==> src/rtl/net_engine_if.sv <==
// Bus bundle for net_engine: AXI4-Lite register port, upstream AXI4-Stream input
// and downstream AXI4-Stream output. "slave" is the engine's view, "master" the host/fabric view.
interface net_engine_if #(
  parameter int ADDR_W  = 7,
  parameter int DATA_W  = 32,
  parameter int TDATA_W = 32
);
  logic [ADDR_W-1:0]    s00_axi_awaddr;
  logic [2:0]           s00_axi_awprot;
  logic                 s00_axi_awvalid;
  logic                 s00_axi_awready;
  logic [DATA_W-1:0]    s00_axi_wdata;
  logic [DATA_W/8-1:0]  s00_axi_wstrb;
  logic                 s00_axi_wvalid;
  logic                 s00_axi_wready;
  logic [1:0]           s00_axi_bresp;
  logic                 s00_axi_bvalid;
  logic                 s00_axi_bready;
  logic [ADDR_W-1:0]    s00_axi_araddr;
  logic [2:0]           s00_axi_arprot;
  logic                 s00_axi_arvalid;
  logic                 s00_axi_arready;
  logic [DATA_W-1:0]    s00_axi_rdata;
  logic [1:0]           s00_axi_rresp;
  logic                 s00_axi_rvalid;
  logic                 s00_axi_rready;

  logic [TDATA_W-1:0]   s00_axis_tdata;
  logic [TDATA_W/8-1:0] s00_axis_tstrb;
  logic                 s00_axis_tlast;
  logic                 s00_axis_tvalid;
  logic                 s00_axis_tready;

  logic [TDATA_W-1:0]   m00_axis_tdata;
  logic [TDATA_W/8-1:0] m00_axis_tstrb;
  logic                 m00_axis_tlast;
  logic                 m00_axis_tvalid;
  logic                 m00_axis_tready;

  modport slave (
    input  s00_axi_awaddr, s00_axi_awprot, s00_axi_awvalid,
    output s00_axi_awready,
    input  s00_axi_wdata, s00_axi_wstrb, s00_axi_wvalid,
    output s00_axi_wready,
    output s00_axi_bresp, s00_axi_bvalid,
    input  s00_axi_bready,
    input  s00_axi_araddr, s00_axi_arprot, s00_axi_arvalid,
    output s00_axi_arready,
    output s00_axi_rdata, s00_axi_rresp, s00_axi_rvalid,
    input  s00_axi_rready,
    input  s00_axis_tdata, s00_axis_tstrb, s00_axis_tlast, s00_axis_tvalid,
    output s00_axis_tready,
    output m00_axis_tdata, m00_axis_tstrb, m00_axis_tlast, m00_axis_tvalid,
    input  m00_axis_tready
  );

  modport master (
    output s00_axi_awaddr, s00_axi_awprot, s00_axi_awvalid,
    input  s00_axi_awready,
    output s00_axi_wdata, s00_axi_wstrb, s00_axi_wvalid,
    input  s00_axi_wready,
    input  s00_axi_bresp, s00_axi_bvalid,
    output s00_axi_bready,
    output s00_axi_araddr, s00_axi_arprot, s00_axi_arvalid,
    input  s00_axi_arready,
    input  s00_axi_rdata, s00_axi_rresp, s00_axi_rvalid,
    output s00_axi_rready,
    output s00_axis_tdata, s00_axis_tstrb, s00_axis_tlast, s00_axis_tvalid,
    input  s00_axis_tready,
    input  m00_axis_tdata, m00_axis_tstrb, m00_axis_tlast, m00_axis_tvalid,
    output m00_axis_tready
  );
endinterface

==> src/rtl/net_engine.sv <==
// Packet capture/replay engine with AXI4-Lite control. Optional feature macro:
// NET_ENGINE_XOR_KEY_EN scrambles replayed words with the KEY register.
//
// rx state  | meaning
// RX_IDLE   | buffer empty, enters RX_RECV next cycle
// RX_RECV   | accepting input beats into the buffer
// RX_DONE   | packet held, waiting for replay to finish
// tx state  | meaning
// TX_IDLE   | nothing to send
// TX_INIT   | start-delay countdown
// TX_SEND   | presenting buffer[rd_ptr] on the output stream
module net_engine #(
  parameter int C_S00_AXI_DATA_WIDTH   = 32,
  parameter int C_S00_AXI_ADDR_WIDTH   = 7,
  parameter int C_S00_AXIS_TDATA_WIDTH = 32,
  parameter int C_M00_AXIS_TDATA_WIDTH = 32,
  parameter int C_M00_AXIS_START_COUNT = 32,
  parameter int C_NUM_WORDS            = 16
) (
  input  logic         aclk,
  input  logic         areset,
  net_engine_if.slave  bus,
  output logic         S_WRITE_COMPLETE
);
  localparam int DW       = C_S00_AXI_DATA_WIDTH;
  localparam int RW       = C_S00_AXI_ADDR_WIDTH - 2;
  localparam int NUM_REGS = 2 ** RW;
  localparam int AW       = (C_NUM_WORDS > 1) ? $clog2(C_NUM_WORDS) : 1;
  localparam int CW       = $clog2(C_NUM_WORDS + 1);
  localparam logic [RW-1:0] IDX_CTRL   = RW'(0);
  localparam logic [RW-1:0] IDX_STATUS = RW'(1);
`ifdef NET_ENGINE_XOR_KEY_EN
  localparam logic [RW-1:0] IDX_KEY    = RW'(2);
`endif
  localparam logic [31:0] START_LOAD =
    (C_M00_AXIS_START_COUNT > 0) ? 32'(C_M00_AXIS_START_COUNT - 1) : 32'd0;

  typedef enum logic [1:0] {RX_IDLE = 2'd0, RX_RECV = 2'd1, RX_DONE = 2'd2} rx_state_t;
  typedef enum logic [1:0] {TX_IDLE = 2'd0, TX_INIT = 2'd1, TX_SEND = 2'd2} tx_state_t;

  rx_state_t rx_state, rx_next;
  tx_state_t tx_state, tx_next;

  logic                              awready_q, wready_q, bvalid_q, arready_q, rvalid_q;
  logic [DW-1:0]                     rdata_q, rd_val, status_word;
  logic [DW-1:0]                     regs [NUM_REGS];
  logic [C_S00_AXIS_TDATA_WIDTH-1:0] buffer [C_NUM_WORDS];
  logic [CW-1:0]                     count;
  logic [AW-1:0]                     rd_ptr;
  logic [31:0]                       timer;
  logic [C_M00_AXIS_TDATA_WIDTH-1:0] tx_word;
  logic [RW-1:0]                     wr_idx, rd_idx;
  logic wr_hs, rd_hs, soft_clr, s_accept, rx_term, tx_last, tx_hs, tx_done;

  assign wr_idx   = bus.s00_axi_awaddr[C_S00_AXI_ADDR_WIDTH-1:2];
  assign rd_idx   = bus.s00_axi_araddr[C_S00_AXI_ADDR_WIDTH-1:2];
  assign wr_hs    = awready_q && wready_q && bus.s00_axi_awvalid && bus.s00_axi_wvalid;
  assign rd_hs    = arready_q && bus.s00_axi_arvalid;
  assign soft_clr = wr_hs && (wr_idx == IDX_CTRL) && bus.s00_axi_wstrb[0] && bus.s00_axi_wdata[0];

  assign s_accept = (rx_state == RX_RECV) && bus.s00_axis_tvalid;
  assign rx_term  = s_accept && (bus.s00_axis_tlast || (count == CW'(C_NUM_WORDS - 1)));
  assign tx_last  = (tx_state == TX_SEND) && ((CW'(rd_ptr) + CW'(1)) == count);
  assign tx_hs    = (tx_state == TX_SEND) && bus.m00_axis_tready;
  assign tx_done  = tx_hs && tx_last;

  assign status_word = DW'({19'd0, 5'(count), 3'd0, S_WRITE_COMPLETE, tx_state, rx_state});

  // AXI4-Lite write channel; ready is a one-cycle pulse, the register lands on the handshake edge
  always_ff @(posedge aclk) begin
    if (areset) begin
      awready_q <= 1'b0;
      wready_q  <= 1'b0;
      bvalid_q  <= 1'b0;
      for (int i = 0; i < NUM_REGS; i++) regs[i] <= '0;
    end else begin
      awready_q <= !awready_q && bus.s00_axi_awvalid && bus.s00_axi_wvalid && !bvalid_q;
      wready_q  <= !wready_q && bus.s00_axi_awvalid && bus.s00_axi_wvalid && !bvalid_q;
      if (wr_hs) begin
        bvalid_q <= 1'b1;
        if (wr_idx > IDX_STATUS) begin
          for (int b = 0; b < DW/8; b++)
            if (bus.s00_axi_wstrb[b]) regs[wr_idx][8*b +: 8] <= bus.s00_axi_wdata[8*b +: 8];
        end
      end else if (bvalid_q && bus.s00_axi_bready) begin
        bvalid_q <= 1'b0;
      end
    end
  end

  always_comb begin
    rd_val = '0;
    if (rd_idx == IDX_STATUS)    rd_val = status_word;
    else if (rd_idx != IDX_CTRL) rd_val = regs[rd_idx];
  end

  always_ff @(posedge aclk) begin
    if (areset) begin
      arready_q <= 1'b0;
      rvalid_q  <= 1'b0;
      rdata_q   <= '0;
    end else begin
      arready_q <= !arready_q && bus.s00_axi_arvalid && !rvalid_q;
      if (rd_hs) begin
        rvalid_q <= 1'b1;
        rdata_q  <= rd_val;
      end else if (rvalid_q && bus.s00_axi_rready) begin
        rvalid_q <= 1'b0;
      end
    end
  end

  always_ff @(posedge aclk) begin
    if (areset) begin
      rx_state <= RX_IDLE;
      tx_state <= TX_IDLE;
    end else begin
      rx_state <= rx_next;
      tx_state <= tx_next;
    end
  end

  always_comb begin
    rx_next = rx_state;
    case (rx_state)
      RX_IDLE: rx_next = RX_RECV;
      RX_RECV: if (rx_term) rx_next = RX_DONE;
      RX_DONE: if (tx_done) rx_next = RX_IDLE;
      default: rx_next = RX_IDLE;
    endcase
    if (soft_clr) rx_next = RX_IDLE;
  end

  always_comb begin
    tx_next = tx_state;
    case (tx_state)
      TX_IDLE: if (rx_state == RX_DONE) tx_next = TX_INIT;
      TX_INIT: if (timer == 32'd0) tx_next = TX_SEND;
      TX_SEND: if (tx_done) tx_next = TX_IDLE;
      default: tx_next = TX_IDLE;
    endcase
    if (soft_clr) tx_next = TX_IDLE;
  end

  // Timer reloads continuously while idle so TX_INIT always starts from a full count
  always_ff @(posedge aclk) begin
    if (areset) begin
      count  <= '0;
      rd_ptr <= '0;
      timer  <= '0;
    end else begin
      if (tx_state == TX_IDLE)                    timer <= START_LOAD;
      else if (tx_state == TX_INIT && timer != 0) timer <= timer - 32'd1;
      if (soft_clr) begin
        count  <= '0;
        rd_ptr <= '0;
      end else begin
        if (s_accept) count <= count + CW'(1);
        if (tx_hs) begin
          if (tx_last) begin
            count  <= '0;
            rd_ptr <= '0;
          end else begin
            rd_ptr <= rd_ptr + AW'(1);
          end
        end
      end
    end
  end

  always_ff @(posedge aclk) begin
    if (s_accept) buffer[count[AW-1:0]] <= bus.s00_axis_tdata;
  end

`ifdef NET_ENGINE_XOR_KEY_EN
  assign tx_word = buffer[rd_ptr] ^ regs[IDX_KEY];
`else
  assign tx_word = buffer[rd_ptr];
`endif

  assign bus.s00_axi_awready = awready_q;
  assign bus.s00_axi_wready  = wready_q;
  assign bus.s00_axi_bresp   = 2'b00;
  assign bus.s00_axi_bvalid  = bvalid_q;
  assign bus.s00_axi_arready = arready_q;
  assign bus.s00_axi_rdata   = rdata_q;
  assign bus.s00_axi_rresp   = 2'b00;
  assign bus.s00_axi_rvalid  = rvalid_q;

  assign bus.s00_axis_tready = (rx_state == RX_RECV);
  assign S_WRITE_COMPLETE    = (rx_state == RX_DONE);

  assign bus.m00_axis_tvalid = (tx_state == TX_SEND);
  assign bus.m00_axis_tdata  = (tx_state == TX_SEND) ? tx_word : '0;
  assign bus.m00_axis_tlast  = tx_last;
  assign bus.m00_axis_tstrb  = '1;

  logic unused_bits;
  assign unused_bits = ^{bus.s00_axi_awaddr[1:0], bus.s00_axi_araddr[1:0],
                         bus.s00_axi_awprot, bus.s00_axi_arprot, bus.s00_axis_tstrb};
endmodule

==> src/flat_wrapper.sv <==
// flat-port wrapper written by rule: the top's interface ports become plain ports
module net_engine_flat 
#(
  parameter int C_S00_AXI_DATA_WIDTH   = 32,
  parameter int C_S00_AXI_ADDR_WIDTH   = 7,
  parameter int C_S00_AXIS_TDATA_WIDTH = 32,
  parameter int C_M00_AXIS_TDATA_WIDTH = 32,
  parameter int C_M00_AXIS_START_COUNT = 32,
  parameter int C_NUM_WORDS            = 16
)
  (aclk, areset, S_WRITE_COMPLETE, bus_s00_axi_awaddr, bus_s00_axi_awprot, bus_s00_axi_awvalid, bus_s00_axi_awready, bus_s00_axi_wdata, bus_s00_axi_wstrb, bus_s00_axi_wvalid, bus_s00_axi_wready, bus_s00_axi_bresp, bus_s00_axi_bvalid, bus_s00_axi_bready, bus_s00_axi_araddr, bus_s00_axi_arprot, bus_s00_axi_arvalid, bus_s00_axi_arready, bus_s00_axi_rdata, bus_s00_axi_rresp, bus_s00_axi_rvalid, bus_s00_axi_rready, bus_s00_axis_tdata, bus_s00_axis_tstrb, bus_s00_axis_tlast, bus_s00_axis_tvalid, bus_s00_axis_tready, bus_m00_axis_tdata, bus_m00_axis_tstrb, bus_m00_axis_tlast, bus_m00_axis_tvalid, bus_m00_axis_tready);
  net_engine_if #(.ADDR_W(7), .DATA_W(32), .TDATA_W(32)) bus_i ();
  input  logic aclk;
  input  logic areset;
  output logic S_WRITE_COMPLETE;
  input wire logic [$bits(bus_i.s00_axi_awaddr)-1:0] bus_s00_axi_awaddr;
  input wire logic [$bits(bus_i.s00_axi_awprot)-1:0] bus_s00_axi_awprot;
  input wire logic [$bits(bus_i.s00_axi_awvalid)-1:0] bus_s00_axi_awvalid;
  output wire logic [$bits(bus_i.s00_axi_awready)-1:0] bus_s00_axi_awready;
  input wire logic [$bits(bus_i.s00_axi_wdata)-1:0] bus_s00_axi_wdata;
  input wire logic [$bits(bus_i.s00_axi_wstrb)-1:0] bus_s00_axi_wstrb;
  input wire logic [$bits(bus_i.s00_axi_wvalid)-1:0] bus_s00_axi_wvalid;
  output wire logic [$bits(bus_i.s00_axi_wready)-1:0] bus_s00_axi_wready;
  output wire logic [$bits(bus_i.s00_axi_bresp)-1:0] bus_s00_axi_bresp;
  output wire logic [$bits(bus_i.s00_axi_bvalid)-1:0] bus_s00_axi_bvalid;
  input wire logic [$bits(bus_i.s00_axi_bready)-1:0] bus_s00_axi_bready;
  input wire logic [$bits(bus_i.s00_axi_araddr)-1:0] bus_s00_axi_araddr;
  input wire logic [$bits(bus_i.s00_axi_arprot)-1:0] bus_s00_axi_arprot;
  input wire logic [$bits(bus_i.s00_axi_arvalid)-1:0] bus_s00_axi_arvalid;
  output wire logic [$bits(bus_i.s00_axi_arready)-1:0] bus_s00_axi_arready;
  output wire logic [$bits(bus_i.s00_axi_rdata)-1:0] bus_s00_axi_rdata;
  output wire logic [$bits(bus_i.s00_axi_rresp)-1:0] bus_s00_axi_rresp;
  output wire logic [$bits(bus_i.s00_axi_rvalid)-1:0] bus_s00_axi_rvalid;
  input wire logic [$bits(bus_i.s00_axi_rready)-1:0] bus_s00_axi_rready;
  input wire logic [$bits(bus_i.s00_axis_tdata)-1:0] bus_s00_axis_tdata;
  input wire logic [$bits(bus_i.s00_axis_tstrb)-1:0] bus_s00_axis_tstrb;
  input wire logic [$bits(bus_i.s00_axis_tlast)-1:0] bus_s00_axis_tlast;
  input wire logic [$bits(bus_i.s00_axis_tvalid)-1:0] bus_s00_axis_tvalid;
  output wire logic [$bits(bus_i.s00_axis_tready)-1:0] bus_s00_axis_tready;
  output wire logic [$bits(bus_i.m00_axis_tdata)-1:0] bus_m00_axis_tdata;
  output wire logic [$bits(bus_i.m00_axis_tstrb)-1:0] bus_m00_axis_tstrb;
  output wire logic [$bits(bus_i.m00_axis_tlast)-1:0] bus_m00_axis_tlast;
  output wire logic [$bits(bus_i.m00_axis_tvalid)-1:0] bus_m00_axis_tvalid;
  input wire logic [$bits(bus_i.m00_axis_tready)-1:0] bus_m00_axis_tready;
  assign bus_i.s00_axi_awaddr = bus_s00_axi_awaddr;
  assign bus_i.s00_axi_awprot = bus_s00_axi_awprot;
  assign bus_i.s00_axi_awvalid = bus_s00_axi_awvalid;
  assign bus_s00_axi_awready = bus_i.s00_axi_awready;
  assign bus_i.s00_axi_wdata = bus_s00_axi_wdata;
  assign bus_i.s00_axi_wstrb = bus_s00_axi_wstrb;
  assign bus_i.s00_axi_wvalid = bus_s00_axi_wvalid;
  assign bus_s00_axi_wready = bus_i.s00_axi_wready;
  assign bus_s00_axi_bresp = bus_i.s00_axi_bresp;
  assign bus_s00_axi_bvalid = bus_i.s00_axi_bvalid;
  assign bus_i.s00_axi_bready = bus_s00_axi_bready;
  assign bus_i.s00_axi_araddr = bus_s00_axi_araddr;
  assign bus_i.s00_axi_arprot = bus_s00_axi_arprot;
  assign bus_i.s00_axi_arvalid = bus_s00_axi_arvalid;
  assign bus_s00_axi_arready = bus_i.s00_axi_arready;
  assign bus_s00_axi_rdata = bus_i.s00_axi_rdata;
  assign bus_s00_axi_rresp = bus_i.s00_axi_rresp;
  assign bus_s00_axi_rvalid = bus_i.s00_axi_rvalid;
  assign bus_i.s00_axi_rready = bus_s00_axi_rready;
  assign bus_i.s00_axis_tdata = bus_s00_axis_tdata;
  assign bus_i.s00_axis_tstrb = bus_s00_axis_tstrb;
  assign bus_i.s00_axis_tlast = bus_s00_axis_tlast;
  assign bus_i.s00_axis_tvalid = bus_s00_axis_tvalid;
  assign bus_s00_axis_tready = bus_i.s00_axis_tready;
  assign bus_m00_axis_tdata = bus_i.m00_axis_tdata;
  assign bus_m00_axis_tstrb = bus_i.m00_axis_tstrb;
  assign bus_m00_axis_tlast = bus_i.m00_axis_tlast;
  assign bus_m00_axis_tvalid = bus_i.m00_axis_tvalid;
  assign bus_i.m00_axis_tready = bus_m00_axis_tready;
  net_engine #(.C_S00_AXI_DATA_WIDTH(C_S00_AXI_DATA_WIDTH), .C_S00_AXI_ADDR_WIDTH(C_S00_AXI_ADDR_WIDTH), .C_S00_AXIS_TDATA_WIDTH(C_S00_AXIS_TDATA_WIDTH), .C_M00_AXIS_TDATA_WIDTH(C_M00_AXIS_TDATA_WIDTH), .C_M00_AXIS_START_COUNT(C_M00_AXIS_START_COUNT), .C_NUM_WORDS(C_NUM_WORDS)) u_core (.aclk(aclk), .areset(areset), .bus(bus_i), .S_WRITE_COMPLETE(S_WRITE_COMPLETE));
endmodule
==> config.mk <==
export PLATFORM = asap7
export DESIGN_NAME = net_engine_flat
export DESIGN_NICKNAME = d
export VERILOG_FILES = /design/src/rtl/net_engine_if.sv /design/src/rtl/net_engine.sv /design/src/flat_wrapper.sv
export SDC_FILE = /design/constraint.sdc
export NUM_CORES = 2
export LEC_CHECK = 0
export BUFFER_PORTS_ARGS = -buffer_cell BUFx2_ASAP7_75t_R
export CAP_MARGIN = 20
export CORE_ASPECT_RATIO = 0.75
export CORE_MARGIN = 1.2
export CORE_UTILIZATION = 40
export CORNER = TC
export CTS_CLUSTER_DIAMETER = 30
export CTS_CLUSTER_SIZE = 14
export DETAILED_ROUTE_END_ITERATION = 6
export PLACE_DENSITY = 0.58
export SLEW_MARGIN = 0
export SYNTH_ARGS = -nofsm -noshare
export SYNTH_HDL_FRONTEND = slang
export SYNTH_SLANG_ARGS = --single-unit
==> constraint.sdc <==
# times in ps, capacitances in fF
create_clock -name aclk -period 360 [get_ports aclk]
set_input_delay 54 -clock aclk [delete_from_list [all_inputs] [get_ports aclk]]
set_output_delay 54 -clock aclk [all_outputs]
set_load 0.5 [all_outputs]
---- After elaboration in Yosys (flattened, before gate mapping) ----
Memory sizes are Yosys's and may differ from the RTL's. A register that Yosys moved wholly into a read port is not among the register bits.
Cells that the tools add are included.
W data, S select, Z words.
word-level totals
  bits in writable memories ............... 1,536
  register bits ........................... 82
  memories kept ........................... 2
  word-level logic and storage cells ...... 122
  output and inout bits ................... 81
  input port bits ......................... 102
memories
  memory         depth  width  read ports  clocked after Yosys merged registers in  write ports  line              source
  u_core.regs    32     32     1           0                                        32           net_engine.sv:46  logic [DW-1:0] regs [NUM_REGS];
  u_core.buffer  16     32     1           1                                        1            net_engine.sv:47  logic [C_S00_AXIS_TDATA_WIDTH-1:0] buffer [C_NUM_WORDS];
operators by class
  multiplexer cells ....................... 48
  reductions and logical operators ........ 43
  add/subtract/negate cells ............... 4
  order comparisons ....................... 1
  eq/ne operators ......................... 12
operators by type and width
  cell                     count
  $mux W32                 4
  $logic_not A32 Y1        1
  $reduce_bool A32 Y1      1
  $reduce_or A32 Y1        1
  $sub A32 B1 Y32 const B  1
  $mux W5                  6
  $mux W1                  28
  $logic_and A1 B1 Y1      23
  $mux W4                  4
  $pmux W2 S3              2
  $mux W2                  4
  $ne A2 B1 Y1 const B     4
  $reduce_bool A2 Y1       3
  $add A4 B1 Y5 const B    1
  $add A5 B1 Y5 const B    1
  $eq A5 B1 Y1 const B     1
  $eq A5 B4 Y1 const B     1
  $eq A5 B5 Y1             1
  $gt A5 B1 Y1 const B     1
  $logic_not A1 Y1         5
  $logic_not A5 Y1         1
  $reduce_bool A5 Y1       1
  $add A4 B1 Y4 const B    1
  $eq A2 B1 Y1 const B     2
  7 further kinds          10

---- Depth between registers and ports, before layout ----
  word-level depth ........................ 8
  depth in mapped cells ................... 10
  gate-level depth less buffers ........... 6

---- Worst setup path before layout ----
No wires, ideal clock.
  path type ............................... input to register
  start ................................... input port bus_s00_axi_awaddr[6]
  end ..................................... memory u_core.regs[3][29] in the netlist's numbering
  required time ........................... 342.0 ps
  cell stages on the path ................. 10
  library setup time ...................... 18.0 ps
  path buffers ............................ 4
  arrival ................................. 308.9 ps
  path slack .............................. 33.2 ps
  cells stage by stage .................... BUFx6f > OR4x1 > AND5x2 > NAND2x2 > BUFx6f > OR3x1 > BUFx6f > BUFx12f > OAI21x1 > OA21x2
RTL lines
  what                line                source
  start: declaration  flat_wrapper.sv:16  input wire logic [$bits(bus_i.s00_axi_awaddr)-1:0] bus_s00_axi_awaddr;
  end: declaration    net_engine.sv:46

==> results.py <==
metrics = {
    "cells_and_area": {
        "fill_cells": 12700,
        "antenna_cells": 0,
        "drive_above_1_share": 0.374,
        "nets": 8495,
        "utilization": 0.430,
        "stdcell_area_um2": 1190,
        "area_delta_synth_final_pct": 6.71,
    },
    "die": {
        "io_pins": 183,
        "die_x_um": 63.2,
        "dieHeight_um": 48.0,
        "rows": 168,
        "die_area_um2": 3040,
        "start_util": 0.403,
        "core-area_um2": 2760,
    },
    "clock_network": {
        "clock_latency_ps": 120,
        "cts.clk_slew.worst_paths_ps": 13,
        "cts_max_level": 3,
        "tritoncts": "done",
        "cts.sinks": 1558,
        "clockBufferDepth": 3,
        "numCtsBuffers": 121,
        "clockRootBuffer": "BUFx16f",
    },
    "detailed_routing": {
        "routed_via_density": 8.80,
        "wl_um": 29300,
        "drtIter0Drc": 1736,
        "drcViolationCount": 0,
        "routedWlPerCell_um": 3.28,
        "vias": 78500,
        "ant_nets": 0,
        "m4_length_um": 3340,
        "wl_m3_um": 12800,
        "dr.pass1.iters": 5,
        "wirelength_m2_um": 12400,
    },
    "synthesis": {
        "yosys.area.top_type_share": 0.409,
        "ys_types": 43,
        "synth_top_area_cell": "DFFHQNx1",
        "synth-warning-count": 1,
        "synthFlopType": "DFFHQNx1",
        "syn_inst": 8404,
        "synth.avg_cell_area_um2": 0.132,
        "async_reset_ff_frac": 0,
        "synth_area_leaders": "DFFHQNx1 41%, OA21x2 11%, OAI21x1 10%",
        "ys_seq_area_frac": 0.409,
        "syn_area_um2": 1110,
        "ys_ff_latch": 1558,
    },
    "placed_design": {
        "io_buffers": 160,
        "dp_hpwl_um": 19300,
        "gp_congestion": 0.584,
        "place_area_um2": 1110,
    },
    "critical_path": {
        "cp-end-kind": "primary output",
        "crit_chain": "BUFx3, BUFx6f, BUFx12f, AND2x2, AO21x1, OA21x2, OAI21x1, OA211x2, OA21x2, BUFx2",
        "critPathTopFamily": "compound AO/OA/AOI/OAI gates",
        "crit_top_cell": "OA21x2",
        "path_class": "flip-flop to primary output",
        "crit_path_max_incr_delay_ps": 76,
        "critPathSlowestCell": "DFFHQNx3",
        "critPathMaxFanout": 26,
        "critPathArrivalTime_ps": 435,
        "crit_required_ps": 306,
        "critPathLaunchType": "flip-flop",
        "timing.critical_path.buf_inv": 4,
    },
    "global_route": {
        "grt_pass1_wl_um": 42000,
        "gr-total-overflow": 0,
        "grt_pass1_vias": 66900,
        "grt_max_degree": 140,
        "grt_usage": 0.111,
    },
    "timing": {
        "slew-limit-headroom": -0.165,
        "hold_violations": 0,
        "worst_pin_slew_ps": 373,
        "timing.fmax_mhz": 2050,
        "setup_ws_ps": -129,
        "fin_crit_ps": 489,
        "skew_ps": 20.6,
        "setup_viol": 33,
        "finalCritPeriodShare": 1.36,
        "rsz0062_at_grt": "true",
        "drv_slew": 81,
    },
    "run_status": {
        "failed_checks": "max-slew violations, negative setup slack",
        "status": "finished, violations left",
    },
    "pwr": {
        "powerDensity_nw_per_um2": 10400,
        "leakagePower_nw": 1270,
        "ir_drop_mv": 8.92,
        "finalPower_mw": 12.3,
    },
    "hold_path": {
        "hp-class": "input pin to flip-flop",
    },
    "job": {
        "maxCapViolCount": 0,
    },
}
-- Yosys cell counts, types with 53 or more instances --
| cell type | instances |
|---|---|
| DFFHQNx1 | 1558 |
| OA21x2 | 1177 |
| AO21x1 | 996 |
| OAI21x1 | 984 |
| BUFx2 | 699 |
| NOR2x1 | 548 |
| AND2x2 | 492 |
| OA211x2 | 343 |
| INVx1 | 335 |
| NAND2x1 | 329 |
| AO32x1 | 198 |
| BUFx3 | 108 |
| OR2x2 | 107 |
| AND3x1 | 99 |
| OR3x1 | 60 |
| NAND2x2 | 53 |
-- per-layer routing --
| metal | track usage | share of wire |
|---|---|---|
| M2 | 0.289 | 0.42 |
| M3 | 0.201 | 0.44 |
| M4 | 0.0359 | 0.11 |
| M5 | 0.0193 | 0.026 |
| M6 | 0 | 0.000068 |
| M7 | 0 | 0 |
-- cell usage in the layout, fill, tap and decap left out, types with 7 or more instances in the layout --
cell,netlist,layout
NAND2x1,329,328
XNOR2x2,21,21
BUFx12f,13,13
AO222x2,13,13
BUFx10,0,17
AOI211x1,12,12
BUFx6f,52,161
BUFx2,699,319
NOR2x1,548,547
AO221x1,18,18
NAND2x2,53,54
AO21x1,996,996
AND3x1,99,98
AO22x1,7,7
OR2x2,107,107
INVx1,335,327
AO33x2,11,11
BUFx3,108,258
OA21x2,1177,1177
DFFHQNx1,1558,1555
AND4x1,20,20
OAI21x1,984,984
AO32x1,198,198
AOI22x1,52,52
AND2x2,492,487
OR3x1,60,60
OR4x1,39,39
AND5x1,8,8
BUFx24,0,122
AND2x4,2,7
OA211x2,343,343
-- through the flow --
stage | hold WS [ps] | TNS [ps] | instances | worst slack, ps
3_5_place_dp | 56.8 | -852 | 8595 | -12.8
5_1_grt | 9.33 | -4509 | 8920 | -149
3_3_place_gp | 56.0 | -664 | 8595 | -12.4
4_1_cts | 0.156 | -4664 | 8913 | -151
6_report | 19.9 | -3763 | 8920 | -129
2_1_floorplan | 54.7 | 0 | 8410 | 33.2
-- flip-flops by register name, indices dropped and copies added, names as in the netlist, named ones only --
register / flops
u_core.buffer: 512
u_core.bus.s00_axi_arready: 1
u_core.bus.s00_axi_awready: 1
u_core.bus.s00_axi_bvalid: 1
u_core.bus.s00_axi_rdata: 32
u_core.bus.s00_axi_rvalid: 1
u_core.bus.s00_axi_wready: 1
u_core.count: 5
u_core.rd_ptr: 4
u_core.regs: 960
u_core.rx_state: 2
u_core.timer: 32
u_core.tx_state: 2
-- report_power, final --
| part | internal, mW | switching [mW] |
|---|---|---|
| combinational | 0.673 | 0.794 |
| clock | 3.43 | 1.96 |
| sequential | 5.38 | 0.0904 |
-- worst reg2reg max path, delay by kind of cell (launching register included) --
family / cells / stage delay, ps
AO/OA/AOI/OAI: 2 / 42
buffers and inverters: 4 / 118
flip-flops: 1 / 54
AND/OR/NAND/NOR: 3 / 110
-- path summary, 6_finish.rpt --
path / start / end / slack (ps) / depth (start not counted)
hold reg to reg: u_core.regs[29][12] / u_core.regs[29][12] / 66 / 2
setup / recovery: flip-flop / bus_m00_axis_tdata[22] / -129 / 10
hold / removal: bus_s00_axis_tlast / u_core.rx_state[0] / 20 / 5
setup reg to reg: u_core.bus.s00_axi_awready / u_core.regs[18][29] / 11 / 9
-- cells by family (layout without fill, tap and decap cells) --
logic type      count (synthesis)  count (layout)  synth area share
simple gates                 1768            1768             0.144
xor+xnor                       21              21           0.00303
compound gates               3818            3818             0.363
other cells                     2               8         0.0000788
flops                        1558            1558             0.409
buf+inv                      1237            1241            0.0806
-- area by class of cell --
class                           instances  area [µm²]  area share
Tap cell                              506        14.8      0.0125
Sequential cell                      1558         454       0.383
Clock inverter                          6        2.45     0.00207
Timing Repair Buffer                  761        76.6      0.0646
Tie cell                                8       0.350    0.000295
Inverter                              336        15.0      0.0127
Multi-Input combinational cell       5607         567       0.479
Clock buffer                          138        54.4      0.0459
-- repair_timing --
| action | in CTS | in global routing |
|---|---|---|
| pin swaps | 7 | 3 |
| resized for setup | 56 | 18 |
| hold buffers | 157 | 0 |
| cloned | 1 | 3 |
| setup buffers | 16 | 5 |
| setup endpoints to repair | 34 | 103 |
| endpoints found under the hold margin | 814 | 0 |
Power figures use the tool's default switching activity.
